`src/rtl/fetch_unit.sv`:
```
// fetch_unit: PC register, imem addressing and next-PC resolution for jumps/branches
module fetch_unit #(
  parameter int ADDR_W = 12,
  parameter int CNT_W  = 32
) (
  input  logic              clock,
  input  logic              reset,
  input  logic              stall,
  input  logic              jp_ctrl,
  input  logic              bne_ctrl,
  input  logic              blt_ctrl,
  input  logic              is_not_equal,
  input  logic              is_less_than,
  input  logic [16:0]       imm,
  input  logic [26:0]       target,
  output logic [ADDR_W-1:0] imem_addr,
  output logic [ADDR_W-1:0] pc,
  output logic [ADDR_W-1:0] pc_plus1,
  output logic              inst_valid,
  output logic              redirect,
  output logic              stalled,
  output logic [CNT_W-1:0]  retired_count
);
  typedef enum logic [1:0] {BOOT, RUN, STALL} state_t;
  state_t state, state_nxt;
  logic eff_jp, br_taken;
  logic [ADDR_W-1:0] br_addr;
  logic unused_target_bits;
  assign unused_target_bits = ^target[26:ADDR_W];
  always_ff @(posedge clock) begin
    if (reset) begin
      state         <= BOOT;
      pc            <= '0;
      retired_count <= '0;
    end else begin
      state <= state_nxt;
      pc    <= imem_addr;
      if (inst_valid && !stall) retired_count <= retired_count + CNT_W'(1);
    end
  end
  always_comb begin
    state_nxt = (state == BOOT) ? RUN : (stall ? STALL : RUN);
  end
  // branch offset is sign-extended then wrapped to the PC width
  always_comb begin
    inst_valid = (state != BOOT);
    stalled    = (state == STALL);
    pc_plus1   = pc + ADDR_W'(1);
    br_addr    = pc_plus1 + ADDR_W'($signed(imm));
    eff_jp     = jp_ctrl & inst_valid & ~stall;
    br_taken   = inst_valid & ~stall & ((bne_ctrl & is_not_equal) | (blt_ctrl & is_less_than));
    redirect   = eff_jp | br_taken;
    imem_addr  = !inst_valid ? '0 :
                 stall       ? pc :
                 eff_jp      ? target[ADDR_W-1:0] :
                 br_taken    ? br_addr : pc_plus1;
  end
endmodule

```
`config.mk`:
```
export PLATFORM = asap7
export DESIGN_NAME = fetch_unit
export DESIGN_NICKNAME = d
export VERILOG_FILES = /design/src/rtl/fetch_unit.sv
export SDC_FILE = /design/constraint.sdc
export NUM_CORES = 1
export LEC_CHECK = 0
export CAP_MARGIN = 20
export CORE_UTILIZATION = 40
export CORNER = BC
export DETAILED_ROUTE_END_ITERATION = 7
export DONT_BUFFER_PORTS = 1
export GPL_TIMING_DRIVEN = 1
export PLACE_DENSITY = 0.54
export SETUP_SLACK_MARGIN = 5.0
export SYNTH_ARGS = -nofsm -noshare
export SYNTH_HDL_FRONTEND = slang
export SYNTH_SLANG_ARGS = --single-unit
```
`constraint.sdc`:
```
# times in ps, capacitances in fF
create_clock -name clock -period 560 [get_ports clock]
set_input_delay 140 -clock clock [delete_from_list [all_inputs] [get_ports clock]]
set_output_delay 140 -clock clock [all_outputs]
set_load 2 [all_outputs]
```
# Word level (Yosys, flattened, before mapping)
# Index checks and enable logic that the tools add are counted.
# totals
register_bits,46
# op_classes
add_sub_neg,3
n_eq_ne,1
mux,6
n_bitwise,9
reduce_logical,5
# op_table
operator,count
two-way mux 12 bit,4
"adder 32 x 1 -> 32 bit, second input constant",1
"adder 12 x 1 -> 12 bit, second input constant",1
adder 12 bit,1
AND 1 bit,6
"equality test 2 bit, second input constant",1
logical NOT 2 bit,1
two-way mux 2 bit,1
OR 1 bit,2
nonzero test 2 bit,1
OR reduction 2 bit,1
logical AND 1 bit,1
logical NOT 1 bit,1
two-way mux 1 bit,1
NOT 1 bit,1

# Logic depth before layout (Yosys ltp)
# Gate-level depths: netlist (run 1).
# depth
ltp_word,7
depth_mapped,13
mapped_depth_nobuf,12

# Worst setup path after synthesis (run 1)
# No wires, ideal clock.
# synth_timing
kind,in2out
start,input port imm[0]
end,output port imem_addr[7]
arrival_ps,397.1
required_time_ps,420.0
path_slack_ps,22.9
cell_stages,12
path_cell_list,AND2x2 > FAx1 > FAx1 > AND3x1 > NOR2x1 > OR3x1 > OR3x1 > AO21x1 > XNOR2x2 > AND3x1 > OA21x2 > OR2x2
# synth_between
elab_chain_cells,5
# synth_lines
item,line,rtl
"start, declared",14,"input logic [16:0] imm,"
adder 12 bit,49,br_addr = pc_plus1 + ADDR_W'($signed(imm));
two-way mux 12 bit,56,br_taken ? br_addr : pc_plus1;
two-way mux 12 bit,55,eff_jp ? target[ADDR_W-1:0] :
two-way mux 12 bit,54,stall ? pc :
two-way mux 12 bit,53,imem_addr = !inst_valid ? '0 :
"end, declared",16,"output logic [ADDR_W-1:0] imem_addr,"
# No other way between the ends.

# Worst setup path in the final report (run 1)
# layout_timing
start,register pc[0]
end,output port imem_addr[7]
# layout_between
elab_chain_cells,6
# layout_lines
item,line,rtl
"start, declared",17,"output logic [ADDR_W-1:0] pc,"
"start signal, assigned",37,pc <= imem_addr;
adder 12 x 1 -> 12 bit,48,pc_plus1 = pc + ADDR_W'(1);
named net pc_plus1[1],18,"output logic [ADDR_W-1:0] pc_plus1,"
adder 12 bit,49,
two-way mux 12 bit,56,
two-way mux 12 bit,55,
two-way mux 12 bit,54,
two-way mux 12 bit,53,
# The timed path passes the listed nets, and every way through them passes these cells.

==> impl_metrics.yaml, run 1 <==
run_status:
  outcome: "complete, no violations"
global_route:
  grt_first_pass_wirelength_um: 1670
  grt_overflow_total: 0
  grt_pass1_vias: 3277
  grt_max_degree: 32
  grt_use_total: 0.0742
yosys:
  syn_nets: 474
  synth.distinct_cells: 39
  async_flop_share: 0
  netlist_area_um2: 50.1
  yosysWarnings: 1
  ys_seq_area_frac: 0.268
  ys_ff_latch: 46
  avgSynthCellArea_um2: 0.119
  synthCells: 420
  synth-main-ff-cell: "DFFHQNx1"
timing:
  rsz0062_at_grt: "false"
  max_freq_mhz: 1880
  final_hold_viol_count: 0
  fin_crit_ps: 531
  tightest_slew_ps: 165
  setup_viol: 0
  drv_slew: 0
  slew_headroom: 0.485
  setup-tns-final_ps: 0
  finalCritPeriodShare: 0.949
  finalClockSkew_ps: 2.46
clock_tree:
  cts_sinks: 46
  numCtsBuffers: 5
  clkLatencyLatePin_ps: 43
  clockRootBuffer: "BUFx4"
  cts_max_level: 2
  path_clk_slew_ps: 20
  cts_buffer_depth: 2
  cts_resized: 0
  cts_tree: "built"
  cts_setup_buffers: 0
  postCtsHoldBufs: 0
routing:
  dr.first_iter.drc_count: 56
  drt_first_pass_iters: 4
  drtAntennaViolNets: 0
  drc_errors: 0
  wire_per_inst_um: 2.18
  wl_um: 1070
  via_per_inst: 7.11
  via_count: 3498
place:
  gp_congestion: 0.535
  dpl.hpwl_um: 868
  io_buffers: 0
cells_and_area:
  register_area_um2: 13.4
  nNetsFinal: 463
  fillCellCount: 652
  antenna_cells: 0
  multi_input_area_um2: 32.1
  area_growth_pct: 3.55
  drive_gt1_frac: 0.305
floorplan:
  die_w_um: 13.2
  core-area_um2: 123
  fp.dieArea_um2: 174
  pin_count: 123
  start_util: 0.407
  fp.dieH_um: 13.2
  num_rows: 41
pwr:
  power.total_mw: 0.250
  power_density_nw_per_um2: 4830
  p_leak_nw: 32.6
  ir_worst_vdd_uv: 2680
critical_path:
  r2r-start: "state[1]$_SDFF_PP0_"
  crit_start: "pc[0]$_SDFF_PP0_"
  startpoint_type: "register"
  worst_ep_required_time_ps: 420
  worstPathArrival_ps: 391
  end_kind: "output port"
  reg2reg_slack_ps: 189
  crit_end: "imem_addr[7]"
  reg2regPathDepth: 9
  crit_type: "register to output port"
  rr_endpoint: "retired_count[31]$_SDFFE_PP0P_"
  critPathMaxFanout: 10
min_path:
  hp-class: "register to register"
  holdCritStartpoint: "retired_count[22]$_SDFFE_PP0P_"
job:
  maxCapViolations: 0
## metrics by stage
stage          hold WS, ps  cell area [um^2]  std cells   util  setup slack, ps
2_1_floorplan         37.6              50.1        420      -             22.9
3_3_place_gp          39.0              51.1        484  0.415             34.5
3_5_place_dp          39.5              51.1        484  0.415             33.4
4_1_cts               39.7              51.9        492  0.421             25.8
5_1_grt               41.3              51.9        492  0.421             14.1
6_report              39.5              51.9        492  0.421             28.5
## where the power goes
group / switching [mW] / total (mW) / leakage [nW] / internal [mW]
Sequential: 0.00364 / 0.129 / 7.57 / 0.126
Clock: 0.0412 / 0.0682 / 0.516 / 0.0271
Combinational: 0.0287 / 0.0528 / 24.6 / 0.0241
## cell families (layout without fill, tap and decap cells)
| group | count (synthesis) | after routing | synth area share |
|---|---|---|---|
| xor gates and xnor gates | 26 | 26 | 0.0835 |
| and+or+nand+nor | 163 | 163 | 0.299 |
| adders and majority gates | 5 | 5 | 0.0160 |
| buffers and inverters | 88 | 78 | 0.0905 |
| AOI/OAI and AO/OA | 92 | 92 | 0.243 |
| DFF | 46 | 46 | 0.268 |
## registers in the layout, summed over array words and instances, names as in the netlist
signal	flops
pc	12
retired_count	32
state	2
## synthesized netlist by cell type, types with 11 or more instances
| library cell | number | share of area |
|---|---|---|
| OA21x2 | 11 | 0.022 |
| OR3x1 | 23 | 0.040 |
| BUFx2 | 20 | 0.029 |
| DFFHQNx1 | 46 | 0.27 |
| AND3x1 | 32 | 0.056 |
| AOI21x1 | 12 | 0.028 |
| OR2x2 | 18 | 0.031 |
| OAI21x1 | 20 | 0.047 |
| NAND2x1 | 24 | 0.042 |
| INVx1 | 67 | 0.058 |
| AND2x2 | 34 | 0.059 |
| XNOR2x2 | 21 | 0.067 |
## worst min-delay path by stage
stage	endpoint	cells past startpoint
finish	retired_count[22]$_SDFFE_PP0P_	1
global route	retired_count[22]$_SDFFE_PP0P_	1
CTS	retired_count[22]$_SDFFE_PP0P_	1
detailed placement	retired_count[22]$_SDFFE_PP0P_	1
global placement	retired_count[22]$_SDFFE_PP0P_	1
floorplan	retired_count[22]$_SDFFE_PP0P_	1
## critical path: stages, from the launching register on
cell	delay, ps
DFFHQNx1	69
XOR2x2	42
FAx1	25
FAx1	37
AND3x1	23
NOR2x1	7
OR3x1	27
OR3x1	24
AO21x1	16
XNOR2x2	22
AND3x1	18
OA21x2	17
OR2x2	17
## cells in the final DEF (no fill, tap or decap), types with 4 or more instances in the layout
cell      count
INVx1        67
AOI21x1      12
OR5x1         6
AO211x2       4
XOR2x2        4
OR3x1        23
AO221x1       5
OR4x1         7
AND3x1       32
DFFHQNx1     46
AO32x1        4
OAI21x1      20
AO21x1        8
NOR2x1       10
OA211x2       6
AND2x2       34
OA21x2       11
AOI211x1      4
OR2x2        18
BUFx4         5
XNOR2x2      21
NAND2x1      24
AO222x2       6
## layer usage
layer  track usage  wire length [um]
M3           0.142               485
M4          0.0357               112
M5          0.0293                63
M2           0.158               411
M6               0                 0
M7               0                 0
## cell type report
type,instances,share of cell area
clock buffer,7,0.0126
inverter,67,0.0565
multi-input combinational,286,0.620
timing repair buffer,3,0.00506
sequential,46,0.259
tap,82,0.0461
clock inverter,1,0.00141
No activity file was read; power rests on OpenSTA's default activity.
==> run 2: changes to the inputs <==
- BUFFER_PORTS_ARGS: not set -> -buffer_cell BUFx2_ASAP7_75t_R
- DONT_BUFFER_PORTS: 1 -> not set
- PLACE_DENSITY: 0.54 -> 0.63
==> impl_metrics.yaml, run 2 (same netlist as run 1, synthesis figures left out) <==
run_status:
  outcome: "complete, no violations"
floorplan:
  core-area_um2: 123
  fp.dieH_um: 13.2
  pin_count: 123
  num_rows: 41
  start_util: 0.407
  fp.dieArea_um2: 174
  die_w_um: 13.2
critical_path:
  worst_ep_required_time_ps: 420
  r2r-start: "state[1]$_SDFF_PP0_"
  reg2reg_slack_ps: 190
  rr_endpoint: "retired_count[31]$_SDFFE_PP0P_"
  crit_type: "input pin to output port"
  cp_cell_sequence: "BUFx4f, AND2x4, FAx1, FAx1, AND3x1, NOR2x1, OR3x1, OA21x2, OA31x2, XNOR2x2, AND3x1, OA21x2, OR2x2, BUFx2"
  startpoint_type: "input pin"
  slowest_delay_ps: 36
  reg2regPathDepth: 9
  cp_slowest_cell: "FAx1"
  critPathMaxFanout: 4
  end_kind: "output port"
  worstPathArrival_ps: 406
min_path:
  holdPathEnd: "retired_count[22]$_SDFFE_PP0P_"
  holdCritStartpoint: "retired_count[22]$_SDFFE_PP0P_"
  min_path_cells: 1
  hp-class: "register to register"
routing:
  drtAntennaViolNets: 0
  m4_length_um: 98
  wl_um: 1120
  dr.first_iter.drc_count: 78
  drc_errors: 0
  wl_m3_um: 527
  drt_first_pass_iters: 4
  via_count: 3990
  via_per_inst: 6.69
  drt-m2-wl_um: 450
  wire_per_inst_um: 1.87
global_route:
  grt_use_total: 0.0772
  grt_pass1_vias: 3830
  grt_max_degree: 19
  grt_first_pass_wirelength_um: 1770
  grt_overflow_total: 0
pwr:
  swShare: 0.303
  p_clk_frac: 0.293
  power_frac_comb: 0.245
  share_seq_of_total_power: 0.461
  p_int_mw: 0.195
  power_density_nw_per_um2: 4670
  ir_worst_vdd_uv: 2550
  p_leak_nw: 39.3
  p_sw_mw: 0.0848
cells_and_area:
  final_util: 0.487
  nNetsFinal: 567
  reg_top3: "retired_count: 32 flops, pc: 12 flops, state: 2 flops"
  mostFrequentLayoutCell: "BUFx2"
  drive_gt1_frac: 0.446
  area_growth_pct: 19.7
  fin_cells: 596
  largest-register: "retired_count"
  layout_common_cells: "BUFx2, INVx1, DFFHQNx1"
  largest_reg_flops: 32
  antenna_cells: 0
clock_tree:
  cts_buffer_depth: 2
  numCtsBuffers: 5
  cts_tree: "built"
  clkLatencyLatePin_ps: 44
  clockRootBuffer: "BUFx4"
  path_clk_slew_ps: 20
  postCtsHoldBufs: 0
  cts_max_level: 2
  cts_sinks: 46
timing:
  rsz0062_at_grt: "false"
  slew_headroom: 0.739
  tightest_slew_ps: 83.5
  setup_viol: 0
  max_freq_mhz: 1830
  drv_slew: 0
  final_hold_viol_count: 0
  finalClockSkew_ps: 3.58
  setup-tns-final_ps: 0
  fin_crit_ps: 546
  finalCritPeriodShare: 0.975
  holdWs_ps: 39.1
place:
  dpl.hpwl_um: 898
  dp.cells: 587
  gp_congestion: 0.533
  io_buffers: 102
job:
  maxCapViolations: 0
run 2: power groups by stage:
stage | clock, mW | combinational, mW | sequential [mW]
floorplan | 0 | 0.0534 | 0.132
global placement | 0 | 0.0673 | 0.134
detailed placement | 0 | 0.0683 | 0.134
CTS | 0.0841 | 0.0684 | 0.129
global route | 0.0874 | 0.0720 | 0.129
finish | 0.0821 | 0.0688 | 0.129
run 2: routing by layer:
layer / track usage / part of all wire / vias up
M7: 0 / 0 / -
M6: 0 / 0 / 0
M5: 0.0234 / 0.037 / 0
M4: 0.0285 / 0.088 / 50
M3: 0.153 / 0.47 / 201
M2: 0.172 / 0.40 / 2129
M1: - / - / 1610
run 2: worst max-delay path by stage:
stage / startpoint / to / slack (ps) / depth (start not counted)
global placement: imm[0] / imem_addr[7] / 10 / 14
finish: imm[0] / imem_addr[9] / 14 / 14
CTS: imm[0] / imem_addr[9] / 8 / 14
floorplan: imm[0] / imem_addr[7] / 23 / 12
detailed placement: imm[0] / imem_addr[9] / 8 / 14
global route: imm[0] / imem_addr[7] / 5 / 14
run 2: final cells by class:
type,instances,area [um^2]
Clock buffer,6,0.744
Clock inverter,2,0.190
Fill cell,688,63.2
Inverter,67,2.93
Multi-Input combinational cell,286,32.2
Sequential cell,46,13.4
Tap cell,82,2.39
Timing Repair Buffer,107,8.11
run 2: metrics by stage:
| stage | area, um^2 | setup WS [ps] | power [mW] |
|---|---|---|---|
| floorplan | 50.1 | 22.9 | 0.186 |
| global placement | 58.5 | 10.4 | 0.201 |
| detailed placement | 58.8 | 8.38 | 0.202 |
| CTS | 59.8 | 8.13 | 0.282 |
| global route | 60.0 | 4.87 | 0.289 |
| finish | 60.0 | 13.8 | 0.280 |
run 2: worst max-delay path, delay by kind of cell:
| family | cells | cell delay (ps) |
|---|---|---|
| xor+xnor | 1 | 23 |
| fa+ha+maj | 2 | 57 |
| buf+inv | 2 | 24 |
| compound gates | 3 | 55 |
| simple gates | 6 | 105 |
run 2: timing repair:
action / CTS / global route
gates resized for setup: 0 / 4
setup endpoints to repair: 0 / 3
setup buffers: 0 / 1
hold endpoints to repair: 0 / 0
==> run 3: changes to the inputs <==
- CORE_UTILIZATION: 40 -> 28
- PLACE_DENSITY: 0.63 -> 0.47
- RECOVER_POWER: not set -> 25
- clock period: 560 -> 525 ps (I/O delays scaled with it)
==> impl_metrics.yaml, run 3 (same netlist as run 1, synthesis figures left out) <==
run_status:
  outcome: "finished, violations left"
  violations: "negative setup slack"
cells_and_area:
  layout_common_cells: "BUFx2, INVx1, DFFHQNx1"
  area_growth_pct: 23.4
  largest_reg_flops: 32
  antenna_cells: 0
  reg_top3: "retired_count: 32 flops, pc: 12 flops, state: 2 flops"
  final_util: 0.350
  drive_gt1_frac: 0.454
  largest-register: "retired_count"
  mostFrequentLayoutCell: "BUFx2"
  nNetsFinal: 573
floorplan:
  start_util: 0.284
  fp.dieH_um: 15.4
  fp.dieArea_um2: 236
  pin_count: 123
  core-area_um2: 176
  num_rows: 49
  die_w_um: 15.4
critical_path:
  rr_endpoint: "retired_count[31]$_SDFFE_PP0P_"
  crit_type: "input pin to output port"
  end_kind: "output port"
  slowest_delay_ps: 26
  cp_cell_sequence: "BUFx12f, AND2x4, FAx1, FAx1, BUFx3, AND3x1, NOR2x1, OR3x1, OR3x1, AO21x1, XNOR2x2, AND3x1, OA21x2, OR2x2, BUFx3"
  crit_end: "imem_addr[7]"
  worst_ep_required_time_ps: 394
  r2r-start: "state[1]$_SDFF_PP0_"
  reg2reg_slack_ps: 150
  startpoint_type: "input pin"
  cp_slowest_cell: "OR3x1"
  crit_start: "imm[0]"
  worstPathArrival_ps: 399
  reg2regPathDepth: 9
  critPathMaxFanout: 5
job:
  maxCapViolations: 0
global_route:
  m2_usage: 0.138
  grt_first_pass_wirelength_um: 1900
  grt_use_m4: 0.0233
  grt_use_total: 0.0640
  grt_pass1_vias: 3871
  grt_max_degree: 28
  grt_use_m3: 0.128
  globalRoute.busiestLayer: "M2"
  grt_overflow_total: 0
clock_tree:
  cts_max_level: 2
  cts_tree: "built"
  clockRootBuffer: "BUFx4"
  clkLatencyLatePin_ps: 46
  cts_sinks: 46
  numCtsBuffers: 5
  cts_buffer_depth: 2
  path_clk_slew_ps: 21
pwr:
  p_int_mw: 0.247
  power_density_nw_per_um2: 5540
  p_sw_mw: 0.0960
  power_frac_comb: 0.222
  ir_worst_vdd_uv: 1680
  swShare: 0.280
  share_seq_of_total_power: 0.402
  p_clk_frac: 0.377
  p_leak_nw: 40.7
timing:
  final_hold_viol_count: 0
  max_freq_mhz: 1890
  postLayoutSetupSlackWorst_ps: -5.22
  rsz0062_at_grt: "true"
  setup_viol: 2
  slew_headroom: 0.538
  finalClockSkew_ps: 3.84
  tightest_slew_ps: 148
  drv_slew: 0
  fin_crit_ps: 530
  setup-tns-final_ps: -5.70
  finalCritPeriodShare: 1.01
place:
  io_buffers: 102
  dpl.hpwl_um: 983
  gp_congestion: 0.528
  pre_cts_slack_ps: -11.3
routing:
  drtAntennaViolNets: 0
  drt_first_pass_iters: 2
  m4_length_um: 89
  drc_errors: 0
  wl_um: 1220
  via_count: 3991
  via_per_inst: 6.46
  dr.first_iter.drc_count: 112
  drt-m2-wl_um: 496
  wl_m3_um: 573
  wire_per_inst_um: 1.97
min_path:
  hp-class: "register to register"
## run 3: metal layers
metal  part of all wire  vias up
M7                    0        -
M6                    0        0
M5                0.049        0
M4                0.073       57
M3                 0.47      184
M2                 0.41     2128
M1                    -     1622
## run 3: metrics by stage
| stage | power (mW) | instances | instance area, um^2 | hold WS, ps |
|---|---|---|---|---|
| after floorplan | 0.198 | 420 | 50.1 | 37.6 |
| after global placement | 0.217 | 608 | 59.6 | 38.7 |
| after detailed placement | 0.218 | 608 | 59.6 | 39.0 |
| after CTS | 0.344 | 616 | 61.6 | 39.4 |
| after global routing | 0.353 | 618 | 61.8 | 40.5 |
| final | 0.343 | 618 | 61.8 | 39.0 |
## run 3: worst max-delay path, delay by kind of cell
kind	cells	cell delay [ps]
buffers and inverters	3	42
and+or+nand+nor	7	122
xor gates and xnor gates	1	23
AOI/OAI and AO/OA	2	35
adders and majority gates	2	43
## run 3: worst min-delay path by stage
stage / start / to / depth (start not counted)
5_1_grt: retired_count[22]$_SDFFE_PP0P_ / retired_count[22]$_SDFFE_PP0P_ / 1
3_5_place_dp: retired_count[22]$_SDFFE_PP0P_ / retired_count[22]$_SDFFE_PP0P_ / 1
3_3_place_gp: retired_count[22]$_SDFFE_PP0P_ / retired_count[22]$_SDFFE_PP0P_ / 1
6_report: retired_count[22]$_SDFFE_PP0P_ / retired_count[22]$_SDFFE_PP0P_ / 1
4_1_cts: retired_count[22]$_SDFFE_PP0P_ / retired_count[22]$_SDFFE_PP0P_ / 1
2_1_floorplan: retired_count[22]$_SDFFE_PP0P_ / retired_count[22]$_SDFFE_PP0P_ / 1
## run 3: area by class of cell
cell class	count	area [um^2]
Sequential cell	46	13.4
Clock buffer	7	1.39
Timing Repair Buffer	113	8.69
Inverter	67	2.95
Tap cell	98	2.86
Fill cell	883	115
Clock inverter	1	0.321
Multi-Input combinational cell	286	32.2
## run 3: power by group through the flow
stage / Combinational (mW) / Sequential [mW] / Clock, mW
2_1_floorplan: 0.0570 / 0.141 / 0
3_3_place_gp: 0.0742 / 0.143 / 0
3_5_place_dp: 0.0746 / 0.143 / 0
4_1_cts: 0.0758 / 0.138 / 0.131
5_1_grt: 0.0797 / 0.138 / 0.135
6_report: 0.0759 / 0.138 / 0.129
## run 3: timing repair
| action | 4_1_cts | 5_1_grt |
|---|---|---|
| setup endpoints to repair | 3 | 3 |
| resized for setup | 8 | 5 |
| gates cloned | 0 | 0 |
| hold buffers | 0 | 0 |
| pin swaps | 13 | 11 |
| setup buffers | 0 | 2 |
